<file path="src/rtl/uart_rx_fifo.sv">
// Receive character FIFO that sits between the UART receiver and the register front end.
// The oldest entry is shown first-word-fall-through. The block also reports level,
// overrun, threshold and idle-timeout status.
module uart_rx_fifo #(
  parameter int unsigned DATA_UART  = 8,
  parameter int unsigned FIFO_DEPTH = 16,
  parameter int unsigned ADDR_W     = $clog2(FIFO_DEPTH),
  parameter int unsigned TO_W       = 16
) (
  input  logic                 clk_i,
  input  logic                 rst_i,
  input  logic                 en_i,
  input  logic                 clear_i,
  input  logic [DATA_UART-1:0] rx_data_i,
  input  logic                 rx_valid_i,
  input  logic                 rd_en_i,
  output logic [DATA_UART-1:0] rd_data_o,
  output logic                 empty_o,
  output logic                 full_o,
  output logic [ADDR_W:0]      count_o,
  input  logic [ADDR_W:0]      thresh_i,
  output logic                 thresh_o,
  output logic                 overrun_o,
  input  logic                 overrun_clr_i,
  input  logic [TO_W-1:0]      timeout_cycles_i,
  output logic                 timeout_o
);

  localparam logic [ADDR_W:0] FullCount = (ADDR_W+1)'(FIFO_DEPTH);

  logic [DATA_UART-1:0] mem_q [FIFO_DEPTH];
  logic [ADDR_W-1:0]    wr_ptr_q, wr_ptr_d;
  logic [ADDR_W-1:0]    rd_ptr_q, rd_ptr_d;
  logic [ADDR_W:0]      count_q, count_d;
  logic                 overrun_q, overrun_d;
  logic [TO_W-1:0]      to_cnt_q, to_cnt_d;

  logic empty, full;
  logic push, pop, push_ok, drop;

  assign empty = (count_q == '0);
  assign full  = (count_q == FullCount);

  assign push    = rx_valid_i & en_i & ~clear_i;
  assign pop     = rd_en_i & ~empty & ~clear_i;
  // A push into a full FIFO still lands if a pop frees the head slot in the same cycle.
  assign push_ok = push & (~full | pop);
  assign drop    = push & full & ~pop;

  // Next-state for pointers, occupancy, overrun flag and idle timer.
  always_comb begin
    wr_ptr_d  = wr_ptr_q;
    rd_ptr_d  = rd_ptr_q;
    count_d   = count_q;
    overrun_d = overrun_q;
    to_cnt_d  = to_cnt_q;

    if (clear_i) begin
      wr_ptr_d = '0;
      rd_ptr_d = '0;
      count_d  = '0;
    end else begin
      if (push_ok) wr_ptr_d = wr_ptr_q + ADDR_W'(1);
      if (pop)     rd_ptr_d = rd_ptr_q + ADDR_W'(1);
      unique case ({push_ok, pop})
        2'b10:   count_d = count_q + (ADDR_W+1)'(1);
        2'b01:   count_d = count_q - (ADDR_W+1)'(1);
        default: count_d = count_q;
      endcase
    end

    // A new drop takes priority over a clear request issued in the same cycle.
    if (drop) begin
      overrun_d = 1'b1;
    end else if (overrun_clr_i) begin
      overrun_d = 1'b0;
    end

    if (push || pop || clear_i || empty || (timeout_cycles_i == '0)) begin
      to_cnt_d = '0;
    end else if (to_cnt_q < timeout_cycles_i) begin
      to_cnt_d = to_cnt_q + TO_W'(1);
    end else begin
      to_cnt_d = timeout_cycles_i;
    end
  end

  // Control state register with asynchronous reset.
  always_ff @(posedge clk_i or posedge rst_i) begin
    if (rst_i) begin
      wr_ptr_q  <= '0;
      rd_ptr_q  <= '0;
      count_q   <= '0;
      overrun_q <= 1'b0;
      to_cnt_q  <= '0;
    end else begin
      wr_ptr_q  <= wr_ptr_d;
      rd_ptr_q  <= rd_ptr_d;
      count_q   <= count_d;
      overrun_q <= overrun_d;
      to_cnt_q  <= to_cnt_d;
    end
  end

  // Storage array write port; contents are deliberately left unreset.
  always_ff @(posedge clk_i) begin
    if (push_ok) begin
      mem_q[wr_ptr_q] <= rx_data_i;
    end
  end

  // Outputs decoded from registered state only.
  always_comb begin
    rd_data_o = empty ? '0 : mem_q[rd_ptr_q];
    empty_o   = empty;
    full_o    = full;
    count_o   = count_q;
    thresh_o  = (thresh_i != '0) && (count_q >= thresh_i);
    overrun_o = overrun_q;
    timeout_o = (timeout_cycles_i != '0) && (to_cnt_q == timeout_cycles_i) && !empty;
  end

endmodule

</file>
<file path="config.mk">
export PLATFORM = ihp-sg13g2
export DESIGN_NAME = uart_rx_fifo
export DESIGN_NICKNAME = d
export VERILOG_FILES = /design/src/rtl/uart_rx_fifo.sv
export SDC_FILE = /design/constraint.sdc
export NUM_CORES = 1
export LEC_CHECK = 0
export BUFFER_PORTS_ARGS = -buffer_cell sg13g2_buf_4
export CAP_MARGIN = 20
export CORE_MARGIN = 20
export CORE_UTILIZATION = 60
export CTS_CLUSTER_SIZE = 6
export DETAILED_ROUTE_END_ITERATION = 12
export PLACE_DENSITY = 0.82
export SYNTH_ARGS = -nofsm -noshare
export SYNTH_HDL_FRONTEND = slang
export SYNTH_SLANG_ARGS = --single-unit
export TNS_END_PERCENT = 1
</file>
<file path="constraint.sdc">
create_clock -name clk_i -period 2 [get_ports clk_i]
set_clock_uncertainty 0.15 [all_clocks]
set_input_delay 0.3 -clock clk_i [delete_from_list [all_inputs] [get_ports clk_i]]
set_output_delay 0.3 -clock clk_i [all_outputs]
set_load 0.01 [all_outputs]
</file>
==> results of run 1 <==
per-layer routing:
metal,GRT usage [%],wire (um),up-vias
Metal1,-,-,2942
Metal4,0.579,1360,2
Metal3,14.6,12100,167
Metal2,25.2,15300,2697
Metal5,0,14,-
power breakdown:
| part | internal, mW | switching, mW |
|---|---|---|
| clock network | 2.37 | 1.06 |
| logic | 1.11 | 0.704 |
| registers | 4.54 | 0.126 |
worst max path at each step:
stage,start,end,slack (ns)
floorplan,rd_ptr_q[0],rd_data_o[0],0.44
detailed placement,timeout_cycles_i[9],to_cnt_q[0],0.24
global route,count_o[1],rd_data_o[5],0.004
global placement,timeout_cycles_i[9],to_cnt_q[0],0.24
CTS,rd_ptr_q[0],rd_data_o[3],0.04
finish,rd_ptr_q[0],rd_data_o[7],0.07
critical path, cell delays in order, from the launching register on:
cell      delay, ns
dfrbpq_2       0.25
buf_8          0.13
mux4_1         0.23
mux4_1         0.20
nor2b_1        0.17
buf_4          0.13
cell type report:
class                   instances  area share, %
repair buffers                132           8.21
clock inverters                 2         0.0586
clock buffers                  49           8.09
tie cells                     128           5.00
multi-input cells             438           36.3
inverters                      22          0.644
flip-flops and latches        158           41.7
cell families after synthesis:
| group | synth area share [%] |
|---|---|
| multiplexers | 26.8 |
| AND/OR/NAND/NOR | 10.4 |
| flip-flops | 50.1 |
| buffers and inverters | 6.12 |
| AO/OA/AOI/OAI | 2.84 |
| XOR/XNOR | 3.67 |
| other | 0.0470 |
state kept, by name, indices dropped and copies added (netlist names):
signal	count
overrun_o	1
rd_ptr_q	4
to_cnt_q	16
count_o	5
mem_q	128
wr_ptr_q	4
repair_timing:
| item | 4_1_cts | 5_1_grt |
|---|---|---|
| endpoints found under the hold margin | 23 | 0 |
| gates resized for setup | 11 | 6 |
| hold buffers | 9 | 0 |
| pin swaps | 0 | 1 |
| endpoints found under the setup margin | 8 | 8 |
layout by cell type (no fill, tap or decap), drive strengths merged, types with 19 or more instances in the layout:
| master | netlist | routed |
|---|---|---|
| buf | 73 | 172 |
| dfrbpq | 158 | 158 |
| inv | 22 | 24 |
| mux2 | 144 | 144 |
| mux4 | 40 | 40 |
| nand2 | 25 | 25 |
| nor2 | 42 | 42 |
| nor2b | 23 | 23 |
| o21ai | 19 | 19 |
| tiehi | 1 | 128 |
| xnor2 | 21 | 21 |
per-stage QoR:
step	setup slack [ns]	hold slack, ns
3_5_place_dp	0.235	0.160
6_report	0.0714	0.0425
3_3_place_gp	0.243	0.159
5_1_grt	0.00414	0.0301
2_1_floorplan	0.438	0.149
4_1_cts	0.0385	0.0272
==> flow_summary.ini, run 1 <==
[synthesis]
top_cells_by_area_synth = dfrbpq_1 50%, mux2_1 17%, mux4_1 9.9%
synth-seq-cells = 158
yosysTopAreaCellShare_pct = 50.1
most_instantiated_library_cell_after_synthesis = dfrbpq_1
syn_inst = 692
sequential_to_total_area_share_from_yosys_stat_pct = 50.1
synth_area_per_cell_um2 = 22.3
synthDistinctLibCells = 37
yosys-top-cells-count = 158 x dfrbpq_1, 144 x mux2_1, 40 x mux4_1, 39 x nor2_1, 31 x buf_2
netlist_area_um2 = 15400
yosys_top_cell_by_area = dfrbpq_1
ys_warn_count = 1
ys.flop_type = dfrbpq_1

[pwr]
power.density_cell_area_nw_per_um2 = 534
worst_ir_drop_vdd_mv = 6.35
static-leakage-power_nw = 539
p_total_mw = 9.91

[placement]
finalWeightedCongestion = 0.481
dp.cells = 869
detailed_place_hpwl_um = 20400
placement.io_buffers = 53
placement.cell_area_um2 = 16900

[clocking]
tritoncts = built
path_clk_slew_ns = 0.03
tritoncts.num_buffers = 49
clockBufferDepth = 3
cts-htree-levels = 5
cts_num_sinks = 158
clock_latency_reported_for_the_late_side_of_the_worst_skew_pair_ns = 0.37
cts.root.buffer_cell = buf_8
post-cts-setup-buffer-count = 0

[sta]
rsz0062_at_grt = true
post-route-period-util_pct = 96.4
final_hold_viol_count = 0
pins_over_their_fanout_limit = 1
setup_violations_final = 0
timing.max_slew.rel_slack_pct = 86.5
clock.fmax_mhz = 519
drv_slew = 0
tns_ns = 0
worst_pin_slew_ns = 0.337
final.min_clock_period_ns = 1.93

[status]
run_status = complete, but fails checks
failed_checks = max-fanout violations

[finish]
regArea_um2 = 7750
stdcell_count = 929
share_of_layout_cells_above_drive_strength_1_pct = 15.0
postLayoutCellArea_um2 = 18600
final_net_count = 965
num-fill-cells = 943
multiInputGateArea_um2 = 6750
antenna_cells = 0
layout.core_utilization_pct = 75.0
synthToLayoutAreaGrowth_pct = 20.4

[routing]
drt-wirelength-per-cell_um = 30.9
remaining_drc_errors = 0
routed_via_density = 6.25
drt.antenna.violating_nets = 0
routed-via-count = 5808
dr.pass1.iters = 5
route.final.wire_length_um = 28700
drt-initial-drc-count = 305

[worst_setup_path]
crit_type = reg -> out
data_required_time_of_the_worst_path_ns = 1.55
start_kind = flop
setup.worst_path.end_class = output port
worst-path-max-fanout = 8
slack_of_the_worst_reg_to_reg_path_ns = 0.28
worst-endpoint-arrival_ns = 1.48
reg_to_reg_critical_path_startpoint = count_o[1]
timing.reg2reg.worst_path_depth = 7
regToRegEndpoint = mem_q[4][7]

[die]
floorplan.die_area_um2 = 40200
ios = 54
num_tap_cells = 0
core.rowCount = 41
design.core.area_um2 = 24800
floorplan.initialDensity_pct = 62.3
dieHeight_um = 200
die_width_um = 200

[run]
maximum_capacitance_violations = 0

[hold_path]
worst_hold_path.endpoint = overrun_o
hold-path-cell-count = 3
type_of_the_most_critical_hold_path = in -> reg
startpoint_of_the_most_critical_hold_path = rd_en_i

[global_routing]
grt_start_max_net_pins = 17
initial_antenna_violation_count = 0
global_route_wire_length_before_repair_um = 44600
grt_usage_pct = 9.80
global_route.overflow_total = 0
first_global_vias = 6192
Power figures use the tool's default switching activity.
==> run 2, diff against run 1 <==
--- a/config.mk
+++ b/config.mk
@@ -7,11 +7,14 @@
 export LEC_CHECK = 0
 export BUFFER_PORTS_ARGS = -buffer_cell sg13g2_buf_4
 export CAP_MARGIN = 20
+export CELL_PAD_IN_SITES_DETAIL_PLACEMENT = 2
+export CELL_PAD_IN_SITES_GLOBAL_PLACEMENT = 2
 export CORE_MARGIN = 20
-export CORE_UTILIZATION = 60
+export CORE_UTILIZATION = 46
+export CTS_BUF_LIST = sg13g2_buf_4
 export CTS_CLUSTER_SIZE = 6
 export DETAILED_ROUTE_END_ITERATION = 12
-export PLACE_DENSITY = 0.82
+export PLACE_DENSITY = 0.85
 export SYNTH_ARGS = -nofsm -noshare
 export SYNTH_HDL_FRONTEND = slang
 export SYNTH_SLANG_ARGS = --single-unit
==> run 2 against run 1 <==
Net effect:
- the flow still finishes with violations (max-fanout violations)
- sequential power about the same
- global-route usage is 0.69 points lower
- cell area is 2.2% lower
- non-clock buffer count rose by 23
- worst setup slack lost 0.048 ns
- register-to-register slack got worse by 0.08 ns
- critical path type is now in -> out
- fmax is 2.4% lower
==> flow_summary.ini, run 2 (synthesis gave the netlist of run 1 again) <==
[status]
run_status = complete, but fails checks
failed_checks = max-fanout violations

[clocking]
tritoncts = built
cts_num_sinks = 158
cts-htree-levels = 5
path_clk_slew_ns = 0.04
clock_latency_reported_for_the_late_side_of_the_worst_skew_pair_ns = 0.40
cts.root.buffer_cell = buf_4
clockBufferDepth = 3
tritoncts.num_buffers = 49

[global_routing]
first_global_vias = 6551
grt_start_max_net_pins = 17
grt_usage_pct = 9.12
global_route_wire_length_before_repair_um = 50600
initial_antenna_violation_count = 0
global_route.overflow_total = 0

[worst_setup_path]
cpMostUsedCell = buf_4
critical_path.startpoint = timeout_cycles_i[2]
worst-endpoint-arrival_ns = 1.53
timing.reg2reg.worst_path_depth = 6
critical-path-top-delay-family = simple AND/OR/NAND/NOR gates
regToRegEndpoint = mem_q[11][0]
worst_path_largest_cell_delay_ns = 0.36
start_kind = input port
worst-path-max-fanout = 4
setup.worst_path.end_class = output port
data_required_time_of_the_worst_path_ns = 1.55
timing.critical_path.depth = 7
cp-endpoint = timeout_o
reg_to_reg_critical_path_startpoint = count_o[4]
worstPathBufferInverterCount = 3
slack_of_the_worst_reg_to_reg_path_ns = 0.20
critical_path.cell_chain = dlygate4sd3_1 -> buf_4 -> nor4_1 -> nand4_1 -> nand2b_1 -> nor3_1 -> buf_4
crit_path_top_delay_cell = dlygate4sd3_1
crit_type = in -> out

[sta]
holdWs_ns = 0.0283
final.min_clock_period_ns = 1.98
setup_violations_final = 0
final_hold_viol_count = 0
drv_slew = 0
worst_pin_slew_ns = 0.354
pins_over_their_fanout_limit = 1
clock.fmax_mhz = 506
post-route-period-util_pct = 98.8
rsz0062_at_grt = true
timing.max_slew.rel_slack_pct = 85.9

[pwr]
power.density_cell_area_nw_per_um2 = 464
worst_ir_drop_vdd_mv = 7.47
static-leakage-power_nw = 993

[finish]
share_of_layout_cells_above_drive_strength_1_pct = 15.3
final_net_count = 988
synthToLayoutAreaGrowth_pct = 17.8
antenna_cells = 0
mostFrequentLayoutCells = 154 x dfrbpq_1, 144 x mux2_1, 128 x tiehi
stdcell_count = 952
largest-register = mem_q
largest_reg_flops = 128
layout_commonest_cell = dfrbpq_1

[die]
design.core.area_um2 = 32500
core.rowCount = 47
num_tap_cells = 0
ios = 54
floorplan.die_area_um2 = 49800
die_width_um = 223
dieHeight_um = 223
floorplan.initialDensity_pct = 47.5

[routing]
remaining_drc_errors = 0
drt-initial-drc-count = 297
drt-wirelength-per-cell_um = 35.6
route.final.wire_length_um = 33900
routed_via_density = 6.30
dr.pass1.iters = 4
routed-via-count = 5996
drt.antenna.violating_nets = 0

[placement]
finalWeightedCongestion = 0.477
placement.io_buffers = 53
dp.cells = 877
detailed_place_hpwl_um = 24600

[hold_path]
startpoint_of_the_most_critical_hold_path = timeout_cycles_i[8]
type_of_the_most_critical_hold_path = in -> reg

[run]
maximum_capacitance_violations = 0
run 2: layout make-up:
type	count	area, um^2
sequential	158	7750
tie	128	929
clock buffer	49	711
timing repair buffer	155	1910
multi-input combinational	438	6760
clock inverter	2	10.9
inverter	22	120
fill	1823	14300
run 2: timing repair:
action	in CTS	in global routing
setup buffers	1	7
hold buffers	9	7
endpoints found under the setup margin	10	10
pin swaps	0	2
hold endpoints to repair	26	7
gates resized for setup	12	19
run 2: per-layer routing:
| metal | wire, um | up-vias | global-route usage [%] | part of all wire [%] |
|---|---|---|---|---|
| Metal1 | - | 2984 | - | - |
| Metal2 | 19500 | 2916 | 24.7 | 58 |
| Metal3 | 13700 | 96 | 13.0 | 40 |
| Metal4 | 677 | 0 | 0.0801 | 2.0 |
| Metal5 | 0 | - | 0 | 0 |
run 2: worst min path at each step:
stage / endpoint / slack (ns) / cells past startpoint
after floorplan: mem_q[13][0] / 0.15 / 1
after global placement: mem_q[15][2] / 0.16 / 1
after detailed placement: mem_q[8][0] / 0.16 / 1
after CTS: overrun_o / 0.0006 / 3
after global routing: wr_ptr_q[0] / -0.001 / 5
final: to_cnt_q[8] / 0.03 / 3
run 2: power by group:
group | switching (mW) | total [mW] | internal, mW
clock | 0.839 | 1.74 | 0.898
combinational | 0.814 | 2.08 | 1.26
sequential | 0.106 | 4.63 | 4.52
total | 1.76 | 8.44 | 6.68
run 2: worst register-to-register path, delay by kind of cell (launching register included):
| kind | cells | stage delay [ns] |
|---|---|---|
| compound gates | 1 | 0.14 |
| buf+inv | 1 | 0.26 |
| flops | 1 | 0.26 |
| mux | 1 | 0.22 |
| simple gates | 3 | 0.64 |
run 2: through the flow:
stage / util [%] / instance area, um^2 / power (mW) / setup WS [ns] / TNS, ns
after CTS: 55.0 / 17900 / 8.29 / -0.0172 / -0.0335
after global routing: 56.0 / 18200 / 8.75 / -0.0433 / -0.153
final: 56.0 / 18200 / 8.44 / 0.0239 / 0
after global placement: 52.1 / 16900 / 6.48 / 0.173 / 0
after detailed placement: 52.1 / 16900 / 6.54 / 0.116 / 0
after floorplan: - / 16400 / 6.02 / 0.438 / 0
